**src/rtl/dilithium_ctrl_pkg.sv**
```systemverilog
// Shared types, opcodes and expected-word-count table for the Dilithium op sequencer.
package dilithium_ctrl_pkg;

  typedef enum logic [1:0] {
    KEYGEN = 2'd0,
    SIGN   = 2'd1,
    VERIFY = 2'd2,
    RSVD   = 2'd3
  } mode_e;

  typedef enum logic [2:0] {
    IDLE  = 3'd0,
    ISSUE = 3'd1,
    RUN   = 3'd2,
    DONE  = 3'd3,
    ERR   = 3'd4
  } state_e;

  localparam logic [3:0] OP_NONE   = 4'h0;
  localparam logic [3:0] OP_KEYGEN = 4'h1;
  localparam logic [3:0] OP_SIGN   = 4'h2;
  localparam logic [3:0] OP_VERIFY = 4'h3;

  localparam int EXP_W = 12;

  function automatic logic sec_level_ok(input int sec_level);
    return (sec_level == 2) || (sec_level == 3) || (sec_level == 5);
  endfunction

  // Output-stream length of each operation, in core words.
  function automatic logic [EXP_W-1:0] exp_words(input int sec_level, input mode_e mode);
    logic [EXP_W-1:0] w;
    w = 12'd0;
    case (mode)
      KEYGEN: begin
        case (sec_level)
          3:       w = 12'd1488;
          5:       w = 12'd1864;
          default: w = 12'd960;
        endcase
      end
      SIGN: begin
        case (sec_level)
          3:       w = 12'd824;
          5:       w = 12'd1149;
          default: w = 12'd605;
        endcase
      end
      VERIFY:  w = 12'd1;
      default: w = 12'd0;
    endcase
    return w;
  endfunction

  function automatic logic [3:0] opcode(input mode_e mode);
    logic [3:0] op;
    case (mode)
      KEYGEN:  op = OP_KEYGEN;
      SIGN:    op = OP_SIGN;
      VERIFY:  op = OP_VERIFY;
      default: op = OP_NONE;
    endcase
    return op;
  endfunction

endpackage

```
**src/rtl/dilithium_stall_watchdog.sv**
```systemverilog
// Stall counter: counts enabled cycles without a clear and flags the cycle it would hit TIMEOUT-1.
module dilithium_stall_watchdog #(
  parameter int TIMEOUT = 65535
) (
  input  logic clk,
  input  logic rst,
  input  logic clr_i,
  input  logic en_i,
  output logic expired_o
);

  localparam int W = $clog2(TIMEOUT + 1);

  logic [W-1:0] cnt_q;
  logic [W-1:0] cnt_d;

  // Next count: clear wins over increment.
  always_comb begin
    cnt_d = cnt_q;
    if (clr_i) begin
      cnt_d = {W{1'b0}};
    end else if (en_i) begin
      cnt_d = cnt_q + W'(1);
    end else begin
      cnt_d = cnt_q;
    end
  end

  // Counter register.
  always_ff @(posedge clk) begin
    if (rst) begin
      cnt_q <= {W{1'b0}};
    end else begin
      cnt_q <= cnt_d;
    end
  end

  // A clear (beat or handshake) in the limit cycle suppresses expiry.
  assign expired_o = en_i && !clr_i && (cnt_q == W'(TIMEOUT - 1));

endmodule

```
**src/rtl/dilithium_op_sequencer.sv**
```systemverilog
// Issues one opcode per host request to the Dilithium core, counts output beats to completion
// and aborts with an error pulse on reserved modes or stalled operations.
module dilithium_op_sequencer
  import dilithium_ctrl_pkg::*;
#(
  parameter int SEC_LEVEL      = 2,
  parameter int TIMEOUT_CYCLES = 65535,
  parameter int CNT_W          = 12
) (
  input  logic             clk,
  input  logic             rst,
  input  logic             start,
  input  logic [1:0]       mode,
  output logic [3:0]       op_o,
  output logic             op_valid_o,
  input  logic             core_ready_i,
  input  logic             in_fire_i,
  input  logic             out_fire_i,
  output logic             busy_o,
  output logic             done_o,
  output logic             error_o,
  output logic [CNT_W-1:0] word_cnt_o
);

  if (!sec_level_ok(SEC_LEVEL)) begin : g_bad_sec_level
    $fatal(1, "dilithium_op_sequencer: SEC_LEVEL must be 2, 3 or 5");
  end

  if (int'(exp_words(SEC_LEVEL, KEYGEN)) >= (1 << CNT_W)) begin : g_bad_cnt_w
    $fatal(1, "dilithium_op_sequencer: CNT_W too narrow for the keygen word count");
  end

  state_e           state_q, state_d;
  mode_e            mode_q, mode_d;
  logic [CNT_W-1:0] exp_q, exp_d;
  logic [CNT_W-1:0] word_cnt_q, word_cnt_d;
  logic [3:0]       op_q, op_d;
  logic             op_valid_q, op_valid_d;
  logic             busy_q, busy_d;
  logic             done_q, done_d;
  logic             error_q, error_d;

  logic wd_en_s;
  logic wd_clr_s;
  logic wd_expired_s;

  assign wd_en_s  = (state_q == ISSUE) || (state_q == RUN);
  assign wd_clr_s = !wd_en_s
                 || ((state_q == ISSUE) && core_ready_i)
                 || ((state_q == RUN) && (in_fire_i || out_fire_i));

  dilithium_stall_watchdog #(
    .TIMEOUT (TIMEOUT_CYCLES)
  ) u_watchdog (
    .clk       (clk),
    .rst       (rst),
    .clr_i     (wd_clr_s),
    .en_i      (wd_en_s),
    .expired_o (wd_expired_s)
  );

  // Next-state logic plus outputs decoded from the next state so they register with it.
  always_comb begin
    state_d    = state_q;
    mode_d     = mode_q;
    exp_d      = exp_q;
    word_cnt_d = word_cnt_q;
    op_d       = OP_NONE;
    op_valid_d = 1'b0;
    busy_d     = 1'b0;
    done_d     = 1'b0;
    error_d    = 1'b0;

    case (state_q)
      IDLE: begin
        if (start) begin
          if (mode_e'(mode) == RSVD) begin
            state_d = ERR;
          end else begin
            state_d    = ISSUE;
            mode_d     = mode_e'(mode);
            exp_d      = CNT_W'(exp_words(SEC_LEVEL, mode_e'(mode)));
            word_cnt_d = {CNT_W{1'b0}};
          end
        end else begin
          state_d = IDLE;
        end
      end
      ISSUE: begin
        if (core_ready_i) begin
          state_d    = RUN;
          word_cnt_d = {CNT_W{1'b0}};
        end else if (wd_expired_s) begin
          state_d = ERR;
        end else begin
          state_d = ISSUE;
        end
      end
      RUN: begin
        if (out_fire_i) begin
          word_cnt_d = word_cnt_q + CNT_W'(1);
          if (word_cnt_q == exp_q - CNT_W'(1)) begin
            state_d = DONE;
          end else begin
            state_d = RUN;
          end
        end else if (wd_expired_s) begin
          state_d = ERR;
        end else begin
          state_d = RUN;
        end
      end
      DONE:    state_d = IDLE;
      ERR:     state_d = IDLE;
      default: state_d = IDLE;
    endcase

    case (state_d)
      ISSUE: begin
        op_d       = opcode(mode_d);
        op_valid_d = 1'b1;
        busy_d     = 1'b1;
      end
      RUN:     busy_d = 1'b1;
      DONE:    done_d = 1'b1;
      ERR: begin
        done_d  = 1'b1;
        error_d = 1'b1;
      end
      default: busy_d = 1'b0;
    endcase
  end

  // FSM and output registers.
  always_ff @(posedge clk) begin
    if (rst) begin
      state_q    <= IDLE;
      mode_q     <= KEYGEN;
      exp_q      <= {CNT_W{1'b0}};
      word_cnt_q <= {CNT_W{1'b0}};
      op_q       <= OP_NONE;
      op_valid_q <= 1'b0;
      busy_q     <= 1'b0;
      done_q     <= 1'b0;
      error_q    <= 1'b0;
    end else begin
      state_q    <= state_d;
      mode_q     <= mode_d;
      exp_q      <= exp_d;
      word_cnt_q <= word_cnt_d;
      op_q       <= op_d;
      op_valid_q <= op_valid_d;
      busy_q     <= busy_d;
      done_q     <= done_d;
      error_q    <= error_d;
    end
  end

  assign op_o       = op_q;
  assign op_valid_o = op_valid_q;
  assign busy_o     = busy_q;
  assign done_o     = done_q;
  assign error_o    = error_q;
  assign word_cnt_o = word_cnt_q;

endmodule

```
**config.mk**
```make
export PLATFORM = asap7
export DESIGN_NAME = dilithium_op_sequencer
export DESIGN_NICKNAME = d
export VERILOG_FILES = /design/src/rtl/dilithium_ctrl_pkg.sv /design/src/rtl/dilithium_stall_watchdog.sv /design/src/rtl/dilithium_op_sequencer.sv
export SDC_FILE = /design/constraint.sdc
export NUM_CORES = 1
export LEC_CHECK = 0
export BUFFER_PORTS_ARGS = -buffer_cell BUFx2_ASAP7_75t_R
export CORE_MARGIN = 1
export CORE_UTILIZATION = 59
export CORNER = BC
export CTS_BUF_LIST = BUFx16f_ASAP7_75t_R
export DETAILED_ROUTE_END_ITERATION = 8
export PLACE_DENSITY_LB_ADDON = 0.15
export SYNTH_ARGS = -nofsm -noshare
export SYNTH_HDL_FRONTEND = slang
export SYNTH_HIERARCHICAL = 1
export SYNTH_MINIMUM_KEEP_SIZE = 0
export SYNTH_SLANG_ARGS = --single-unit
```
**constraint.sdc**
```tcl
# times in ps, capacitances in fF
create_clock -name clk -period 280 [get_ports clk]
set_input_delay 0 -clock clk [delete_from_list [all_inputs] [get_ports clk]]
set_output_delay 0 -clock clk [all_outputs]
set_load 5 [all_outputs]
```
==> impl_metrics.csv, run 1 <==
group,metric,value,unit
run_status,outcome,"complete, no violations",
sta,period_minus_slack,271,ps
cells_and_area,final_cells,348,
sta,period_share,0.968,
floorplan,core,54.7,um^2
clocking,postCtsSetupBuffers,0,
grt,grt_use_total,0.0770,
route,dr_wl_m3,286,um
sta,rsz0062_at_grt,"no",
cells_and_area,syn2layout_area_growth,13.1,%
placed_design,hpwl,411,um
yosys,ys_ff_latch,42,
yosys,seq_area_frac_synth,0.361,
yosys,synthesis.instances,268,
clocking,root_buffer,"BUFx16f",
power,combPwrFrac,0.122,
sta,timing.fmax,3690,MHz
power,p_sw,139,uW
yosys,synthesis.area,33.9,um^2
placed_design,gp_congestion,0.543,
power,switching_share,0.241,
critical_path,cp_slowest_cell,"DFFHQNx1",
yosys,synth_warnings,33,
route,top_layer,"M5",
route,wl_m2,212,um
floorplan,dieHeight,9.58,um
cells_and_area,antenna_cells,0,
cells_and_area,drive_above_1_share,0.371,
critical_path,start_kind,"flip-flop",
placed_design,dp_cells,337,
yosys,synthArstFlopShare,0,
critical_path,crit_type,"reg2reg",
clocking,cts_tree,"built",
route,via_count,2330,
route,wl_m4,29,um
critical_path,worstPathCellList,"INVx1, AND3x1, AO21x1, NAND2x1, OR3x1, OR5x1, INVx1, INVx1, AO32x1, AND2x2, OA211x2",
cells_and_area,nNetsFinal,301,
grt,first_global_vias,2175,
power,p_leak,0.0248,uW
job,maxCapViolCount,0,
yosys,synth_area_per_cell,0.127,um^2
clocking,cts_resized,0,
clocking,hold_buffers,3,
floorplan,die_w,9.58,um
sta,tightest_slew,78.5,ps
power,power.density,15000,mW/mm^2
placed_design,port_buffers,25,
route,drt-initial-drc-count,53,
sta,whs,2.40,ps
clocking,htreeDepth,2,
floorplan,floorplan.initialDensity,0.620,
placed_design,place_ws,6.64,ps
power,power.share.clock,0.452,
yosys,synth_flop_cell,"DFFHQNx1",
grt,grt_max_degree,17,
yosys,yosys.area.top_type,"DFFHQNx1",
clocking,clock_sinks,42,
placed_design,placed_cell_area,36.4,um^2
grt,grt_first_pass_wirelength,909,um
route,avgViaCountPerCell,6.70,
clocking,clk_pin_slew_worst_paths,11,ps
critical_path,crit_required,311,ps
sta,hold_viol_final,0,
power,max-vdd-ir-drop,6660,uV
floorplan,rows,27,
yosys,synth_cell_type_count,37,
critical_path,path_max_fanout,8,
floorplan,die_area,91.8,um^2
floorplan,ios,28,
yosys,synth_common_cells,"DFFHQNx1 (42), INVx1 (37), AND2x2 (17), AND3x1 (17), OR3x1 (15)",
route,firstDrtPassIters,3,
power,internal_power,436,uW
critical_path,critical_path_buf_inv_count,3,
route,routedWlPerCell,1.57,um
critical_path,crit_family,"simple AND/OR/NAND/NOR gates",
clocking,cts_buffers,5,
grt,overflow,0,
yosys,yosysMostFrequentCell,"DFFHQNx1",
route,routed_wl,548,um
sta,clock_skew,3.01,ps
cells_and_area,design_area,38.4,um^2
sta,setup_slack,8.86,ps
sta,setup_viol,0,
route,route.detailed.drc,0,
critical_path,cpMostUsedCell,"INVx1",
worst_hold_path,hp-class,"in2reg",
clocking,cts_buffer_depth,2,
sta,drv_slew,0,
yosys,synth_area_leaders,"DFFHQNx1 (36%), OAI21x1 (4.8%), INVx1 (4.8%)",
sta,tns,0,ps
clocking,clock_latency,33,ps
sta,relSlewSlack,0.755,
yosys,yosysTopAreaCellShare,0.361,
route,antenna_left,0,
critical_path,cp-end-kind,"flip-flop",
critical_path,cp_data_arrival_time,302,ps
power,seqPwrFrac,0.427,
critical_path,slowest_delay,53,ps
[final timing paths]
kind,start,depth (start not counted),to,slack (ps)
max,state_q[1],11,op_o[1],9
min,mode[0],4,exp_q[4],2
max reg2reg,state_q[1],11,op_o[1],9
min reg2reg,u_watchdog/cnt_q[11],2,u_watchdog/cnt_q[11],48
[flip-flops by register name (all words and copies together), names as in the netlist]
signal,cells
busy_o,1
done_o,1
error_o,1
exp_q,4
mode_q,2
op_o,2
op_valid_o,1
state_q,2
u_watchdog/cnt_q,16
word_cnt_o,12
[metrics by stage]
step            util  power, uW
6_report       0.702        575
5_1_grt        0.702        586
4_1_cts        0.702        577
3_5_place_dp   0.665        320
3_3_place_gp   0.665        319
2_1_floorplan      -        311
[power by group through the flow]
| stage | sequential, uW | combinational [uW] | clock, uW |
|---|---|---|---|
| floorplan | 247 | 63.9 | 0 |
| global placement | 251 | 68.4 | 0 |
| detailed placement | 251 | 68.8 | 0 |
| CTS | 246 | 69.9 | 262 |
| global route | 246 | 72.7 | 268 |
| finish | 245 | 70.0 | 260 |
[layer usage]
metal  track usage  vias up
M1               -      962
M2           0.155     1255
M3           0.167       92
M4          0.0255       21
M5          0.0253        0
M6               0        0
M7               0        -
[layout by cell type, fill, tap and decap left out, types with 9 or more instances in the layout]
master,n
AND2x2,17
AND3x1,17
AO21x1,9
BUFx2,28
DFFHQNx1,42
INVx1,37
NOR2x1,9
OA21x2,9
OAI21x1,14
OR3x1,15
OR4x1,10
[tightest hold or removal path, cell delays in order]
cell	delay (ps)
BUFx2	14
INVx1	6
AND2x2	17
AOI211x1	8
[cell type report]
cell class,instances,area [um^2]
fill,284,16.3
tie,2,0.0875
multi-input combinational,173,18.7
timing repair buffer,31,2.30
clock inverter,3,0.190
sequential,42,12.2
clock buffer,5,1.60
tap,54,1.57
inverter,38,1.68
[logic make-up (layout without fill, tap and decap cells)]
group	Yosys count	in the layout	share of synthesized area
buffers and inverters	52	77	0.0864
and+or+nand+nor	108	108	0.309
xor gates and xnor gates	14	14	0.0666
DFF	42	42	0.361
other	1	2	0.00129
AOI/OAI and AO/OA	51	51	0.176
No activity file was read; power rests on OpenSTA's default activity.
==> inputs of run 2 (changes only) <==
ABC_AREA = 1   (was unset)
CORE_UTILIZATION = 60   (was 59)
==> run 2 against run 1 <==
First-iteration DRC count unchanged. Fmax increased by 10%. Worst setup slack improved by 25 ps. Clock skew is 0.44 ps lower. Clock power increased by 13%. Critical endpoint unchanged.
==> impl_metrics.csv, run 2 <==
group,metric,value,unit
run_status,outcome,"complete, no violations",
critical_path,path_max_fanout,6,
yosys,synthArstFlopShare,0,
worst_hold_path,min_from,"core_ready_i",
power,p_leak,0.0278,uW
sta,rsz0062_at_grt,"no",
yosys,yosys.area.top_type,"DFFHQNx1",
route,avgViaCountPerCell,6.06,
sta,tightest_slew,92.7,ps
grt,grt_use_total,0.0848,
floorplan,floorplan.initialDensity,0.613,
yosys,synth_warnings,33,
yosys,synth_area_leaders,"DFFHQNx1 (30%), NAND2x1 (9.0%), NOR2x1 (8.4%)",
yosys,synth_flop_cell,"DFFHQNx1",
clocking,cts_buffer_depth,2,
cells_and_area,layout_common_cells,"INVx1 (54), NAND2x1 (42), DFFHQNx1 (42), NOR2x1 (39), BUFx2 (29)",
critical_path,r2r_cells,12,
clocking,root_buffer,"BUFx16f",
cells_and_area,final_common_cell,"INVx1",
route,antenna_left,0,
grt,first_global_vias,2576,
grt,use_m4,0.0240,
critical_path,crit_required,303,ps
placed_design,gp_congestion,0.548,
sta,relSlewSlack,0.710,
route,route.detailed.drc,0,
yosys,yosysTopAreaCellShare,0.301,
floorplan,die_w,10.2,um
floorplan,die_area,105,um^2
yosys,synth_common_cells,"INVx1 (53), DFFHQNx1 (42), NAND2x1 (42)",
critical_path,timing.rr.end,"op_o[1]",
sta,period_minus_slack,247,ps
cells_and_area,top_register,"u_watchdog/cnt_q",
route,drt-initial-drc-count,53,
route,routed_wl,642,um
grt,grt_max_degree,14,
power,power.density,14400,mW/mm^2
cells_and_area,nNetsFinal,377,
sta,whs,6.49,ps
route,firstDrtPassIters,2,
worst_hold_path,hp-class,"in2reg",
critical_path,r2r_setup_slack,33,ps
power,max-vdd-ir-drop,4510,uV
critical_path,cp-end-kind,"flip-flop",
critical_path,crit_type,"reg2reg",
placed_design,port_buffers,25,
route,routedWlPerCell,1.49,um
sta,tns,0,ps
yosys,yosysMostFrequentCell,"INVx1",
yosys,ys_ff_latch,42,
grt,grt_first_pass_wirelength,1.12,mm
sta,timing.fmax,4060,MHz
sta,clock_skew,2.57,ps
cells_and_area,drive_above_1_share,0.289,
clocking,cts_buffers,5,
yosys,synthesis.area,40.8,um^2
critical_path,timing.rr.start,"state_q[0]",
floorplan,rows,30,
critical_path,cp_data_arrival_time,270,ps
clocking,clock_sinks,42,
critical_path,start_kind,"flip-flop",
yosys,synth_area_per_cell,0.120,um^2
floorplan,core,66.5,um^2
job,maxCapViolCount,0,
cells_and_area,syn2layout_area_growth,12.8,%
cells_and_area,largest_reg_flops,16,
clocking,htreeDepth,2,
sta,drv_slew,0,
grt,grt_util_m3,0.168,
grt,use_m2,0.200,
sta,hold_viol_final,0,
sta,period_share,0.881,
clocking,clk_pin_slew_worst_paths,9,ps
worst_hold_path,holdPathStages,3,
floorplan,dieHeight,10.2,um
sta,setup_viol,0,
floorplan,ios,28,
grt,gr-max-usage-layer,"M2",
route,via_count,2607,
cells_and_area,n_fill_cell,373,
cells_and_area,antenna_cells,0,
yosys,synthesis.instances,340,
clocking,cts_tree,"built",
clocking,clock_latency,32,ps
critical_path,crit_start,"state_q[0]",
worst_hold_path,hold_path_end,"state_q[1]",
yosys,seq_area_frac_synth,0.301,
yosys,synth_cell_type_count,32,
placed_design,hpwl,526,um
grt,overflow,0,
run 2: what timing repair did:
item                                   in CTS  in global routing
setup buffers                               0                  0
gates resized for setup                     0                  0
endpoints found under the hold margin       3                  0
hold buffers                                4                  0
run 2: how the worst max path moves through the flow:
stage          slack, ps  endpoint  cells after the start
2_1_floorplan         22   op_o[1]                     12
3_3_place_gp          34   op_o[1]                     12
3_5_place_dp          29   op_o[1]                     12
4_1_cts               32   op_o[1]                     12
5_1_grt               26   op_o[1]                     11
6_report              33   op_o[1]                     12
run 2: metal layers:
layer / wire length, um / vias up
M3: 313 / 93
M1: - / 1111
M5: 15 / 0
M2: 263 / 1386
M6: 0 / 0
M7: 0 / -
M4: 50 / 17
run 2: worst max-delay path, stage by stage, from the launching register on:
cell,delay [ps]
DFFHQNx1,49
NAND2x2,24
NOR2x2,18
NOR2x1,18
INVx1,13
NAND3x1,15
NOR2x1,9
AND3x1,13
AND4x1,19
OAI21x1,15
NAND2x1,14
AOI21x1,12
OA21x2,16
run 2: final cells by class:
class                           count  area, um^2  area share
Clock buffer                        6        1.92      0.0419
Tie cell                            2      0.0875     0.00190
Tap cell                           60        1.75      0.0380
Inverter                           59        2.74      0.0596
Clock inverter                      2       0.117     0.00254
Sequential cell                    42        12.2       0.266
Multi-Input combinational cell    227        24.7       0.537
Timing Repair Buffer               32        2.43      0.0529
run 2: cells by family after synthesis:
kind of cell           share of synthesized area
other                                    0.00107
AND/OR/NAND/NOR                            0.405
buffers and inverters                     0.0927
flip-flops                                 0.301
XOR/XNOR                                  0.0118
AO/OA/AOI/OAI                              0.189
run 2: stage by stage:
stage,util,std cells,cell area (um^2),total power [uW],setup WS (ps)
after detailed placement,0.657,418,43.7,373,28.9
final,0.692,430,46.0,661,33.4
after global routing,0.692,430,46.0,674,25.6
after floorplan,-,341,40.8,357,22.0
after CTS,0.692,430,46.0,664,32.5
after global placement,0.657,418,43.7,371,34.4
run 2: power breakdown:
part,switching (uW),total (uW),leakage (uW),internal (uW)
Clock,95.6,293,0.00202,197
Combinational,75.8,120,0.0189,44.5
Sequential,9.31,248,0.00690,238
==> inputs of run 3 (changes only) <==
RECOVER_POWER = 25   (was unset)
==> run 3 against run 2 <==
Largest power group unchanged. Highest routed layer unchanged. Critical endpoint unchanged. Via count unchanged. Clock power about the same. First-iteration DRC count unchanged.
==> impl_metrics.csv, run 3 (synthesis gave the netlist of run 2 again) <==
group,metric,value,unit
route,wl_m2,263,um
clocking,clock_sinks,42,
sta,hold_viol_final,0,
route,avgViaCountPerCell,6.06,
sta,period_share,0.881,
clocking,root_buffer,"BUFx16f",
route,wl_m4,50,um
route,routedWlPerCell,1.49,um
cells_and_area,largest_reg_flops,16,
clocking,cts_resized,0,
floorplan,dieHeight,10.2,um
route,dr_wl_m3,313,um
floorplan,rows,30,
sta,relSlewSlack,0.710,
grt,first_global_vias,2576,
placed_design,port_buffers,25,
clocking,cts_buffer_depth,2,
cells_and_area,syn2layout_area_growth,12.8,%
grt,grt_first_pass_wirelength,1.12,mm
sta,period_minus_slack,247,ps
critical_path,crit_required,303,ps
power,max-vdd-ir-drop,4510,uV
clocking,cts_tree,"built",
critical_path,path_max_fanout,6,
cells_and_area,drive_above_1_share,0.284,
route,firstDrtPassIters,2,
cells_and_area,regArea,12.2,um^2
grt,grt_use_total,0.0848,
sta,drv_slew,0,
critical_path,crit_type,"reg2reg",
clocking,clock_latency,32,ps
grt,overflow,0,
cells_and_area,top_register,"u_watchdog/cnt_q",
sta,tns,0,ps
route,route.detailed.drc,0,
floorplan,core,66.5,um^2
route,routed_wl,642,um
placed_design,hpwl,526,um
floorplan,die_w,10.2,um
route,drt-initial-drc-count,53,
grt,grt_max_degree,14,
placed_design,place_ws,28.9,ps
sta,setup_viol,0,
critical_path,r2r_setup_slack,33,ps
cells_and_area,multi_input_area,24.7,um^2
cells_and_area,layout_common_cells,"INVx1 (56), NAND2x1 (42), DFFHQNx1 (42), NOR2x1 (39), BUFx2 (29)",
route,antenna_left,0,
cells_and_area,final_common_cell,"INVx1",
sta,rsz0062_at_grt,"no",
clocking,postCtsSetupBuffers,0,
clocking,clk_pin_slew_worst_paths,9,ps
sta,setup_slack,33.4,ps
worst_hold_path,hp-class,"in2reg",
sta,tightest_slew,92.7,ps
route,via_count,2607,
floorplan,ios,28,
cells_and_area,utilization,0.691,
floorplan,die_area,105,um^2
clocking,cts_buffers,5,
sta,clock_skew,2.57,ps
power,power.density,14400,mW/mm^2
run_status,outcome,"complete, no violations",
floorplan,floorplan.initialDensity,0.613,
sta,timing.fmax,4060,MHz
placed_design,gp_congestion,0.548,
critical_path,start_kind,"flip-flop",
critical_path,cp_data_arrival_time,270,ps
cells_and_area,n_fill_cell,375,
cells_and_area,antenna_cells,0,
job,maxCapViolCount,0,
critical_path,cp-end-kind,"flip-flop",
clocking,htreeDepth,2,
cells_and_area,nNetsFinal,377,
power,p_leak,0.0278,uW
-- run 3: cell count changes in the layout (fill, tap and decap cells not counted) --
cell	previous run	this run
INVx1	54	56
INVx2	2	0
-- run 3: final timing paths --
| kind | from | to | cells past startpoint |
|---|---|---|---|
| hold / removal | core_ready_i | state_q[1] | 3 |
| setup / recovery | state_q[0] | op_o[1] | 12 |
| setup reg to reg | state_q[0] | op_o[1] | 12 |
| hold reg to reg | u_watchdog/cnt_q[10] | u_watchdog/cnt_q[10] | 1 |
-- run 3: worst max-delay path: stages (launching register included) --
cell,delay [ps]
DFFHQNx1,49
NAND2x2,24
NOR2x2,18
NOR2x1,18
INVx1,13
NAND3x1,15
NOR2x1,9
AND3x1,13
AND4x1,19
OAI21x1,15
NAND2x1,14
AOI21x1,12
OA21x2,16
-- run 3: what timing repair did --
action / in CTS / in global routing
hold endpoints to repair: 3 / 0
hold buffers: 4 / 0
setup endpoints to repair: 0 / 0
-- run 3: power breakdown --
part / switching, uW / total [uW] / leakage [uW] / internal (uW)
clock network: 95.6 / 293 / 0.00202 / 197
logic: 75.8 / 120 / 0.0189 / 44.5
registers: 9.30 / 248 / 0.00690 / 238
total: 181 / 661 / 0.0278 / 480
-- run 3: per-stage QoR --
| stage | hold WS, ps | cells | instance area, um^2 | power, uW |
|---|---|---|---|---|
| 6_report | 6.49 | 430 | 46.0 | 661 |
| 5_1_grt | 5.88 | 430 | 46.0 | 674 |
| 2_1_floorplan | -5.27 | 341 | 40.8 | 357 |
| 3_3_place_gp | 13.6 | 418 | 43.7 | 371 |
| 3_5_place_dp | 13.4 | 418 | 43.7 | 373 |
| 4_1_cts | 5.63 | 430 | 46.0 | 664 |
-- run 3: layout make-up --
class	instances	area share
multi-input cells	227	0.537
flip-flops and latches	42	0.266
inverters	59	0.0590
repair buffers	32	0.0530
clock buffers	6	0.0419
well taps	60	0.0381
clock inverters	2	0.00254
tie cells	2	0.00190
-- run 3: metal layers --
metal,global-route usage,part of all wire,vias to the layer above
M1,-,-,1111
M2,0.200,0.41,1386
M3,0.168,0.49,93
M4,0.0240,0.078,17
M5,0.0192,0.023,0
M6,0,0,0
M7,0,0,-
